<file path="src/rtl/rptr_empty_lvl.sv">
// Read-side pointer, empty, fill-level and almost-empty status for a dual-clock FIFO.
// Optional sticky underflow flag is built only when RPTR_UNDERFLOW_EN is defined.
module rptr_empty_lvl #(
  parameter int                ADDRSIZE = 4,
  parameter logic [ADDRSIZE:0] AE_RST   = {{ADDRSIZE{1'b0}}, 1'b1}
) (
  input  logic                rclk,
  input  logic                rrst_n,
  input  logic                rinc,
  input  logic [ADDRSIZE:0]   rq2_wptr,
  input  logic                ae_wr,
  input  logic [ADDRSIZE:0]   ae_thresh,
  input  logic                rerr_clr,
  output logic [ADDRSIZE-1:0] raddr,
  output logic [ADDRSIZE:0]   rptr,
  output logic                rempty,
  output logic                raempty,
  output logic [ADDRSIZE:0]   rlevel,
  output logic                rerr
);

  logic [ADDRSIZE:0] rbin;
  logic [ADDRSIZE:0] rbinnext;
  logic [ADDRSIZE:0] rgraynext;
  logic [ADDRSIZE:0] wbin_s;
  logic [ADDRSIZE:0] lvl_next;
  logic [ADDRSIZE:0] ae_reg;
  logic              rd_ok;

  assign rd_ok     = rinc & ~rempty;
  assign rbinnext  = rbin + {{ADDRSIZE{1'b0}}, rd_ok};
  assign rgraynext = (rbinnext >> 1) ^ rbinnext;
  assign raddr     = rbin[ADDRSIZE-1:0];

  // Gray to binary: each bit is the XOR of the Gray word from that bit up to the MSB.
  always_comb begin
    wbin_s = '0;
    for (int i = 0; i <= ADDRSIZE; i++) begin
      wbin_s[i] = ^(rq2_wptr >> i);
    end
  end

  assign lvl_next = wbin_s - rbinnext;

  always_ff @(posedge rclk or negedge rrst_n) begin
    if (!rrst_n) begin
      rbin    <= '0;
      rptr    <= '0;
      rlevel  <= '0;
      rempty  <= 1'b1;
      raempty <= 1'b1;
      ae_reg  <= AE_RST;
    end else begin
      rbin    <= rbinnext;
      rptr    <= rgraynext;
      rlevel  <= lvl_next;
      rempty  <= (rgraynext == rq2_wptr);
      // Uses the threshold held before this edge, so a new value acts one cycle later.
      raempty <= (lvl_next <= ae_reg);
      if (ae_wr) begin
        ae_reg <= ae_thresh;
      end
    end
  end

`ifdef RPTR_UNDERFLOW_EN
  // Sticky underflow: a new blocked read wins over a clear in the same cycle.
  always_ff @(posedge rclk or negedge rrst_n) begin
    if (!rrst_n) begin
      rerr <= 1'b0;
    end else if (rinc & rempty) begin
      rerr <= 1'b1;
    end else if (rerr_clr) begin
      rerr <= 1'b0;
    end
  end
`else
  logic unused_rerr_clr;
  assign unused_rerr_clr = rerr_clr;
  assign rerr            = 1'b0;
`endif

endmodule
</file>
<file path="config.mk">
export PLATFORM = ihp-sg13g2
export DESIGN_NAME = rptr_empty_lvl
export DESIGN_NICKNAME = d
export VERILOG_FILES = /design/src/rtl/rptr_empty_lvl.sv
export SDC_FILE = /design/constraint.sdc
export NUM_CORES = 1
export LEC_CHECK = 0
export ABC_AREA = 1
export BUFFER_PORTS_ARGS = -buffer_cell sg13g2_buf_2
export CAP_MARGIN = 25
export CORE_UTILIZATION = 47
export CTS_BUF_LIST = sg13g2_buf_16
export DETAILED_ROUTE_END_ITERATION = 10
export PLACE_DENSITY_LB_ADDON = 0.05
export SYNTH_ARGS = -nofsm -noshare
export SYNTH_HDL_FRONTEND = slang
export SYNTH_SLANG_ARGS = --single-unit
</file>
<file path="constraint.sdc">
create_clock -name rclk -period 1.4 [get_ports rclk]
set_clock_uncertainty 0.15 [all_clocks]
set_input_delay 0.14 -clock rclk [delete_from_list [all_inputs] [get_ports rclk]]
set_output_delay 0.14 -clock rclk [all_outputs]
set_load 0.02 [all_outputs]
</file>
; ---- Word-level counts from Yosys, hierarchy flattened
; Index checks and enable logic that the tools add are counted.
; W data, S select, Z words.
[op_classes]
n_reduce_logical = 5
n_lt_le_gt_ge = 1
eq_ne = 1
addsub = 2
n_bitwise = 3
[ops]
columns = operator, count
row1 = $reduce_xor A5 Y1, 5
row2 = $add A5 B1 Y5, 1
row3 = $eq A5 B5 Y1, 1
row4 = $le A5 B5 Y1, 1
row5 = $sub A5 B5 Y5, 1
row6 = $xor A4 B5 Y5, 1
row7 = $and A1 B1 Y1, 1
row8 = $not A1 Y1, 1
[word_totals]
in_bits = 15
register_bits = 22
output_inout_bits = 17

; ---- Longest topological paths before layout
; Gate-level depths: netlist of run 1.
[logic_depth]
depth_word = 5
depth_mapped = 16
ltp_nobuf = 16

; ---- Worst setup path after synthesis of run 1
; Ideal clock, no wire load.
[synth_timing]
kind = reg-to-reg
startpoint = reg rbin[0]
endpoint = reg raempty
arrival_time_ps = 1247
period_less_slack_ps = 1514
path_buffers = 0
path_stages_with_launch = 13
slack_ps = -114
path_cell_list = dfrbpq_1 nand3_1 xnor2_1 xnor2_1 nand2_2 nand2_2 nand2_2 nand2_2 xnor2_1 nor2_1 a21oi_1 nand2_1 nand2_1
[synth_between]
elab_chain_cells = 3
[synth_lines]
columns = element, line_no
row1 = start: declaration, 22  ; logic [ADDRSIZE:0] rbin;
row2 = start signal: assignment, 54  ; rbin <= rbinnext;
row3 = $add A5 B1 Y5, 31  ; assign rbinnext = rbin + {{ADDRSIZE{1'b0}}, rd_ok};
row4 = $sub A5 B5 Y5, 43  ; assign lvl_next = wbin_s - rbinnext;
row5 = named net lvl_next[3], 26  ; logic [ADDRSIZE:0] lvl_next;
row6 = $le A5 B5 Y1, 59  ; raempty <= (lvl_next <= ae_reg);
row7 = end signal: assignment, 59
row8 = end: declaration, 17  ; output logic raempty,
; The timed path passes the listed nets, and every way through them passes these cells.
; A chain may end at the register's enable or synchronous reset.

; ---- Final worst setup path of run 1
[layout_timing]
startpoint = reg rbin[0]
endpoint = reg raempty
[layout_between]
elab_chain_cells = 3
[layout_lines]
columns = element, line_no
row1 = $add A5 B1 Y5, 31
row2 = $sub A5 B5 Y5, 43
row3 = $le A5 B5 Y1, 59
; Every way passes these cells.

==> flow_metrics.tcl, run 1 <==
set metrics [dict create \
    required_ps 1270 \
    drtIter0Drc 42 \
    ys_warn_count 1 \
    setup.worst_path.class "flip-flop to flip-flop" \
    final_cell_mix "buf_1, buf_2, inv_1" \
    yosysSeqAreaShare 0.510 \
    max_freq_mhz 675 \
    leakage_nw 87.6 \
    chipWidth_microns 100 \
    via_per_inst 4.74 \
    cts_tree "done" \
    start_kind "flip-flop" \
    syn_nets 148 \
    status "complete, but fails checks" \
    drv_slew 0 \
    fin_crit_sh 1.06 \
    grt_antenna_before_repair 0 \
    post-place-ws_ps -107 \
    max-slew-margin-rel 0.912 \
    min_path_cells 2 \
    fin_tns_setup_ps -112 \
    use_metal3 0.0829 \
    layout-drive-gt1-share 0.279 \
    power_density_nw_per_um2 1240 \
    tap_cells 0 \
    grt.metal4_usage 0 \
    cts_buffer_depth 2 \
    postLayoutCellArea_sq_um 2830 \
    hold_viol 0 \
    place_hpwl_microns 2730 \
    route.detailed.drc 0 \
    drv_fanout 0 \
    violations "setup timing" \
    antenna_cells 0 \
    path_clk_slew_ps 20 \
    rsz0062_at_grt "yes" \
    drtAntennaViolNets 0 \
    routed_wl_microns 3640 \
    area_delta_synth_final_pct 40.5 \
    cts_sinks 21 \
    dr.pass1.iters 4 \
    hold_slack_ps 21.8 \
    cp_max_fo 4 \
    fin_ws_ps -81.3 \
    worstRegToRegCells 15 \
    gp_congestion 0.489 \
    min_period_ps 1480 \
    grt_pass1_vias 972 \
    vdd_drop_max_v 0.00965 \
    syn_area_sq_um 2020 \
    final_common_cell "buf_1" \
    die_h_microns 100 \
    report.final.setup_viol 3 \
    ys_ff_latch 21 \
    numCtsBuffers 5 \
    dieArea_sq_um 10100 \
    start_util 0.514 \
    synth_cell_types 15 \
    nets 218 \
    syn_inst 133 \
    num_rows 16 \
    cap_viol_max_count 0 \
    coreArea_sq_um 3920 \
    cts_root_buf "buf_16" \
    grt_max_degree 9 \
    grt_overflow_total 0 \
    port_buffers 29 \
    grtUsageTotal 0.0547 \
    layout.area.seq_sq_um 1030 \
    hold_path_class "input pin to flip-flop" \
    vias 966 \
    grt_pass1_wl_microns 5710 \
    synth.avg_cell_area_sq_um 15.2 \
    fillers 190 \
    routedWlPerCell_microns 17.8 \
    arrival_ps 1350 \
    htree_levels 2 \
    clk_latency_ps 130 \
    place_area_sq_um 2470 \
    busiest_layer "Metal2" \
    multi_input_area_sq_um 887 \
    worst_slew_pin_slew_ps 221 \
    endpoint_kind "flip-flop" \
    grtUsagemetal2 0.143 \
    io_pins 32 \
]
==> synthesized netlist by cell type <==
cell,n,area (sq um)
nand2_1,31,225
inv_1,22,120
dfrbpq_1,21,1030
xnor2_1,18,261
nand3_1,12,109
nand2_2,7,76.2
o21ai_1,6,54.4
nand2b_1,4,36.3
nor2_1,4,29.0
a21oi_1,2,18.1
buf_1,2,14.5
nand4_1,1,10.9
nor2_2,1,10.9
tielo,1,7.26
xor2_1,1,14.5
==> power breakdown <==
| group | total, W | switching, W | internal (W) |
|---|---|---|---|
| logic | 0.00154 | 0.000870 | 0.000672 |
| clock network | 0.000720 | 0.000194 | 0.000526 |
| registers | 0.00124 | 0.0000582 | 0.00118 |
| total | 0.00350 | 0.00112 | 0.00238 |
==> what timing repair did <==
item                       4_1_cts  5_1_grt
hold buffers                     1        0
resized for setup                2       11
setup buffers                    4        5
hold endpoints to repair         1        0
pin swaps                        5        7
setup endpoints to repair        3        5
==> logic make-up after synthesis <==
logic type	synth area share
and+or+nand+nor	0.247
buffers and inverters	0.0666
DFF	0.510
xor gates and xnor gates	0.137
AOI/OAI and AO/OA	0.0360
other	0.00360
==> routing by layer <==
layer	wire, microns	part of all wire
Metal2	2110	0.58
Metal4	60	0.016
Metal5	0	0
Metal3	1470	0.40
==> cell type report <==
class	instances	area share
clock buffer	5	0.0801
timing repair buffer	65	0.192
clock inverter	3	0.00577
multi-input combinational	87	0.313
inverter	22	0.0429
sequential	21	0.364
tie	1	0.00256
==> through the flow <==
stage / total power [W] / util / instances
floorplan: 0.00211 / - / 133
global placement: 0.00256 / 0.630 / 187
detailed placement: 0.00259 / 0.630 / 187
CTS: 0.00341 / 0.705 / 200
global route: 0.00374 / 0.723 / 204
finish: 0.00350 / 0.723 / 204
==> worst max-delay path, stage by stage, from the launching register on <==
cell and delay [ps]:
dfrbpq_2 180, nand3_1 80, buf_4 100, xnor2_1 110
buf_1 80, buf_2 80, nand2_2 50, nand2_2 50
nand2_2 60, buf_1 80, nand3_1 90, nand2_2 60
nand2_2 60, a21oi_2 60, nand2_1 50, nand2_1 30
==> worst paths after layout <==
path / startpoint / slack [ps] / endpoint
worst max-delay path: rbin[0] / -80 / raempty
worst min-delay path: ae_wr / 20 / ae_reg[4]
worst max register to register: rbin[0] / -80 / raempty
worst min register to register: ae_reg[1] / 160 / ae_reg[1]
max in group asynchronous: rrst_n / 720 / rptr[0]
min in group asynchronous: rrst_n / 90 / rbin[4]
(Power assumes the default switching activity.)
==> inputs of run 2 (changes only) <==
--- a/config.mk
+++ b/config.mk
@@ -11,7 +11,7 @@
 export CORE_UTILIZATION = 47
 export CTS_BUF_LIST = sg13g2_buf_16
 export DETAILED_ROUTE_END_ITERATION = 10
-export PLACE_DENSITY_LB_ADDON = 0.05
+export PLACE_DENSITY = 0.86
 export SYNTH_ARGS = -nofsm -noshare
 export SYNTH_HDL_FRONTEND = slang
 export SYNTH_SLANG_ARGS = --single-unit
==> flow_metrics.tcl, run 2 (same netlist as run 1, synthesis figures left out) <==
set metrics [dict create \
    status "complete, but fails checks" \
    violations "setup timing" \
    cts_tree "done" \
    crit_chain "nand3_1 > buf_4 > xnor2_1 > buf_1 > nand2_1 > nand2_2 > nand2_2 > nand2_2 > nand2_2 > nand3_1 > nand3_1 > nand2_2 > nand2_2" \
    gp_congestion 0.485 \
    cts_buffer_depth 2 \
    hold_path_class "input pin to flip-flop" \
    hold_viol 0 \
    grtUsageTotal 0.0592 \
    switching_share 0.334 \
    port_buffers 29 \
    critPathSlowestCell "dfrbpq_2" \
    nets 214 \
    required_ps 1270 \
    start_util 0.514 \
    start_kind "flip-flop" \
    dp.cells 185 \
    min_period_ps 1500 \
    cts_sinks 21 \
    vdd_drop_max_v 0.00639 \
    hold_end "ae_reg[4]" \
    area_delta_synth_final_pct 40.3 \
    cp_max_fo 3 \
    total_power_w 0.00357 \
    vias 994 \
    r2r_slack_ps -100 \
    path_clk_slew_ps 20 \
    fin_ws_ps -97.7 \
    grt_antenna_before_repair 0 \
    seqPwrFrac 0.347 \
    rsz0062_at_grt "yes" \
    max-slew-margin-rel 0.909 \
    p_comb_frac 0.451 \
    endpoint_kind "flip-flop" \
    antenna_cells 0 \
    clk_latency_ps 130 \
    final_cell_mix "buf_2, buf_1, inv_1" \
    arrival_ps 1370 \
    critical-path-top-delay-family "simple AND/OR/NAND/NOR gates" \
    worst_path_most_repeated_cell "nand2_2" \
    io_pins 32 \
    leakage_nw 89.1 \
    drv_fanout 0 \
    report.final.setup_viol 3 \
    grt_pass1_wl_microns 6120 \
    cts_root_buf "buf_16" \
    routedWlPerCell_microns 20.5 \
    max_freq_mhz 668 \
    timing.rr.start "rbin[0]" \
    numCtsBuffers 5 \
    coreArea_sq_um 3920 \
    setup.worst_path.class "flip-flop to flip-flop" \
    grt_max_degree 9 \
    die_h_microns 100 \
    power.internal_w 0.00238 \
    p_clk_frac 0.202 \
    p_switching_w 0.00119 \
    worst_slew_pin_slew_ps 229 \
    drv_slew 0 \
    fillers 190 \
    post-place-ws_ps -171 \
    fin_crit_sh 1.07 \
    cap_viol_max_count 0 \
    slowest_delay_ps 180 \
    path_depth 13 \
    route.detailed.drc 0 \
    min_from "ae_wr" \
    crit_buf_inv 2 \
    grt_overflow_total 0 \
    dieArea_sq_um 10100 \
    num_rows 16 \
    place_hpwl_microns 3110 \
    fin_util 0.722 \
    drtIter0Drc 69 \
    via_per_inst 4.97 \
    dr.pass1.iters 4 \
    grt_pass1_vias 960 \
    drtAntennaViolNets 0 \
    tap_cells 0 \
    power_density_nw_per_um2 1260 \
    layout-drive-gt1-share 0.330 \
    reg2reg_to "raempty" \
    final_common_cell "buf_2" \
    routed_wl_microns 4100 \
    worstRegToRegCells 13 \
    htree_levels 2 \
    chipWidth_microns 100 \
    min_path_cells 2 \
    fin_cells 200 \
]
## run 2: cell types whose count changed in the layout (fill, tap and decap cells not counted), sizes merged
cell	delta
buf	-4
## run 2: repair_timing
| action | in CTS | in global routing |
|---|---|---|
| hold buffers | 1 | 0 |
| setup buffers | 1 | 6 |
| pin swaps | 1 | 13 |
| endpoints found under the hold margin | 1 | 0 |
| gates resized for setup | 0 | 21 |
| endpoints found under the setup margin | 3 | 4 |
## run 2: worst max path at each step
stage | start | endpoint
2_1_floorplan | rbin[0] | raempty
3_3_place_gp | rinc | raempty
3_5_place_dp | rq2_wptr[4] | raempty
4_1_cts | rempty | raempty
5_1_grt | rq2_wptr[4] | raempty
6_report | rbin[0] | raempty
## run 2: per-stage QoR
step | hold slack (ps) | instance area, sq um | TNS (ps)
finish | 23.4 | 2830 | -166
global route | 23.2 | 2830 | -595
CTS | 15.9 | 2720 | -67.8
detailed placement | 136 | 2450 | -323
global placement | 132 | 2450 | -78.5
floorplan | 62.1 | 2020 | -65.6
## run 2: power groups by stage
stage	Clock (W)	Sequential [W]	Combinational [W]
2_1_floorplan	0	0.00136	0.000754
3_3_place_gp	0	0.00124	0.00129
3_5_place_dp	0	0.00124	0.00136
4_1_cts	0.000728	0.00124	0.00139
5_1_grt	0.000758	0.00125	0.00178
6_report	0.000719	0.00124	0.00161
## run 2: final cells by class
class	count	area, sq um	share of cell area
flip-flops and latches	21	1030	0.364
multi-input cells	87	905	0.320
repair buffers	61	519	0.183
clock buffers	5	227	0.0802
inverters	22	123	0.0436
clock inverters	3	16.3	0.00577
tie cells	1	7.26	0.00257
## run 2: routing by layer
metal | vias up | routed length [microns] | track usage | part of all wire
Metal1 | 553 | - | - | -
Metal2 | 418 | 2560 | 0.172 | 0.63
Metal3 | 21 | 1430 | 0.0769 | 0.35
Metal4 | 2 | 91 | 0 | 0.022
Metal5 | - | 7 | 0 | 0.0017
==> inputs of run 3 (changes only) <==
--- a/config.mk
+++ b/config.mk
@@ -9,7 +9,6 @@
 export BUFFER_PORTS_ARGS = -buffer_cell sg13g2_buf_2
 export CAP_MARGIN = 25
 export CORE_UTILIZATION = 47
-export CTS_BUF_LIST = sg13g2_buf_16
 export DETAILED_ROUTE_END_ITERATION = 10
 export PLACE_DENSITY = 0.86
 export SYNTH_ARGS = -nofsm -noshare
==> flow_metrics.tcl, run 3 (same netlist as run 1, synthesis figures left out) <==
set metrics [dict create \
    status "complete, but fails checks" \
    violations "setup timing" \
    fin_crit_sh 1.05 \
    final_cell_mix "buf_2, buf_1, inv_1" \
    crit_chain "nand3_1 > buf_4 > nor2_2 > nand3_1 > nand2_2 > xnor2_1 > inv_1 > nand2_2 > nand2_1 > nand2_2 > nand3_1 > nand2_2 > nand2_1" \
    hold_slack_ps 36.6 \
    rsz0062_at_grt "yes" \
    grt_pass1_vias 979 \
    place_area_sq_um 2450 \
    die_h_microns 100 \
    hold_viol 0 \
    dr.pass1.iters 4 \
    routedWlPerCell_microns 20.1 \
    htree_levels 2 \
    coreArea_sq_um 3920 \
    place_hpwl_microns 3110 \
    gp_congestion 0.485 \
    postLayoutCellArea_sq_um 2740 \
    start_util 0.514 \
    min_from "rq2_wptr[0]" \
    via_per_inst 4.98 \
    max-slew-margin-rel 0.909 \
    cts_root_buf "buf_2" \
    vdd_drop_max_v 0.00655 \
    leakage_nw 92.4 \
    grt_overflow_total 0 \
    grt_antenna_before_repair 0 \
    timing.rr.start "rempty" \
    chipWidth_microns 100 \
    drtIter0Drc 59 \
    tap_cells 0 \
    grt_pass1_wl_microns 6260 \
    power_density_nw_per_um2 1110 \
    setup.worst_path.class "flip-flop to flip-flop" \
    min_path_cells 3 \
    hold_path_class "input pin to flip-flop" \
    cts_sinks 21 \
    fin_ws_ps -71.6 \
    port_buffers 29 \
    worstRegToRegCells 13 \
    reg2reg_to "raempty" \
    grt_max_degree 9 \
    layout.area.seq_sq_um 1030 \
    drtAntennaViolNets 0 \
    layout-drive-gt1-share 0.305 \
    cap_viol_max_count 0 \
    area_delta_synth_final_pct 35.7 \
    cts_tree "done" \
    critPathSlowestCell "dfrbpq_1" \
    clk_latency_ps 200 \
    fin_cells 203 \
    path_clk_slew_ps 70 \
    worst_slew_pin_slew_ps 228 \
    min_period_ps 1470 \
    vias 1011 \
    max_freq_mhz 680 \
    cp_max_fo 3 \
    multi_input_area_sq_um 894 \
    required_ps 1340 \
    drv_slew 0 \
    num_rows 16 \
    r2r_slack_ps -70 \
    final_common_cell "buf_2" \
    cts_buffer_depth 2 \
    dp.cells 185 \
    fillers 193 \
    endpoint_kind "flip-flop" \
    slowest_delay_ps 200 \
    antenna_cells 0 \
    route.detailed.drc 0 \
    io_pins 32 \
    dieArea_sq_um 10100 \
    worst_path_most_repeated_cell "nand2_2" \
    nets 217 \
    arrival_ps 1410 \
    numCtsBuffers 5 \
    routed_wl_microns 4080 \
    start_kind "flip-flop" \
    drv_fanout 0 \
    report.final.setup_viol 1 \
    hold_end "rempty" \
    grtUsageTotal 0.0598 \
]
-- run 3: stage by stage --
stage | worst slack [ps] | util | TNS [ps] | power, W
floorplan | -65.6 | - | -65.6 | 0.00211
global placement | -68.2 | 0.625 | -78.5 | 0.00253
detailed placement | -171 | 0.625 | -323 | 0.00260
CTS | -63.9 | 0.670 | -63.9 | 0.00283
global route | -202 | 0.698 | -419 | 0.00324
finish | -71.6 | 0.698 | -71.6 | 0.00303
-- run 3: final cells by class --
cell class,instances,area share
multi-input cells,87,0.327
clock buffers,5,0.0166
inverters,22,0.0491
flip-flops and latches,21,0.377
repair buffers,64,0.222
clock inverters,3,0.00597
tie cells,1,0.00265
-- run 3: worst max path at each step --
stage / from / end / cells after the start
CTS: rempty / raempty / 14
finish: rempty / raempty / 13
floorplan: rbin[0] / raempty / 12
global route: rempty / raempty / 14
global placement: rinc / raempty / 13
detailed placement: rq2_wptr[4] / raempty / 17
-- run 3: critical path, delay by kind of cell, from the launching register on --
| kind | cells | cell delay (ps) |
|---|---|---|
| and+or+nand+nor | 10 | 700 |
| DFF | 1 | 200 |
| buffers and inverters | 2 | 170 |
| xor gates and xnor gates | 1 | 150 |
-- run 3: power by group --
part           internal (W)  switching (W)
Clock             0.0000778       0.000131
Sequential          0.00117      0.0000590
Combinational      0.000684       0.000910
-- run 3: metal layers --
layer   vias to the layer above  GRT usage  wire length [microns]
Metal5                        -          0                     13
Metal4                        2    0.00148                    126
Metal3                       22     0.0821                   1520
Metal2                      429      0.166                   2420
Metal1                      558          -                      -
-- run 3: timing repair --
action                                  in CTS  in global routing
gates resized for setup                      1                 20
endpoints found under the setup margin       4                  5
setup buffers                                1                  3
hold buffers                                 6                  1
pin swaps                                    1                  8
endpoints found under the hold margin        5                  4
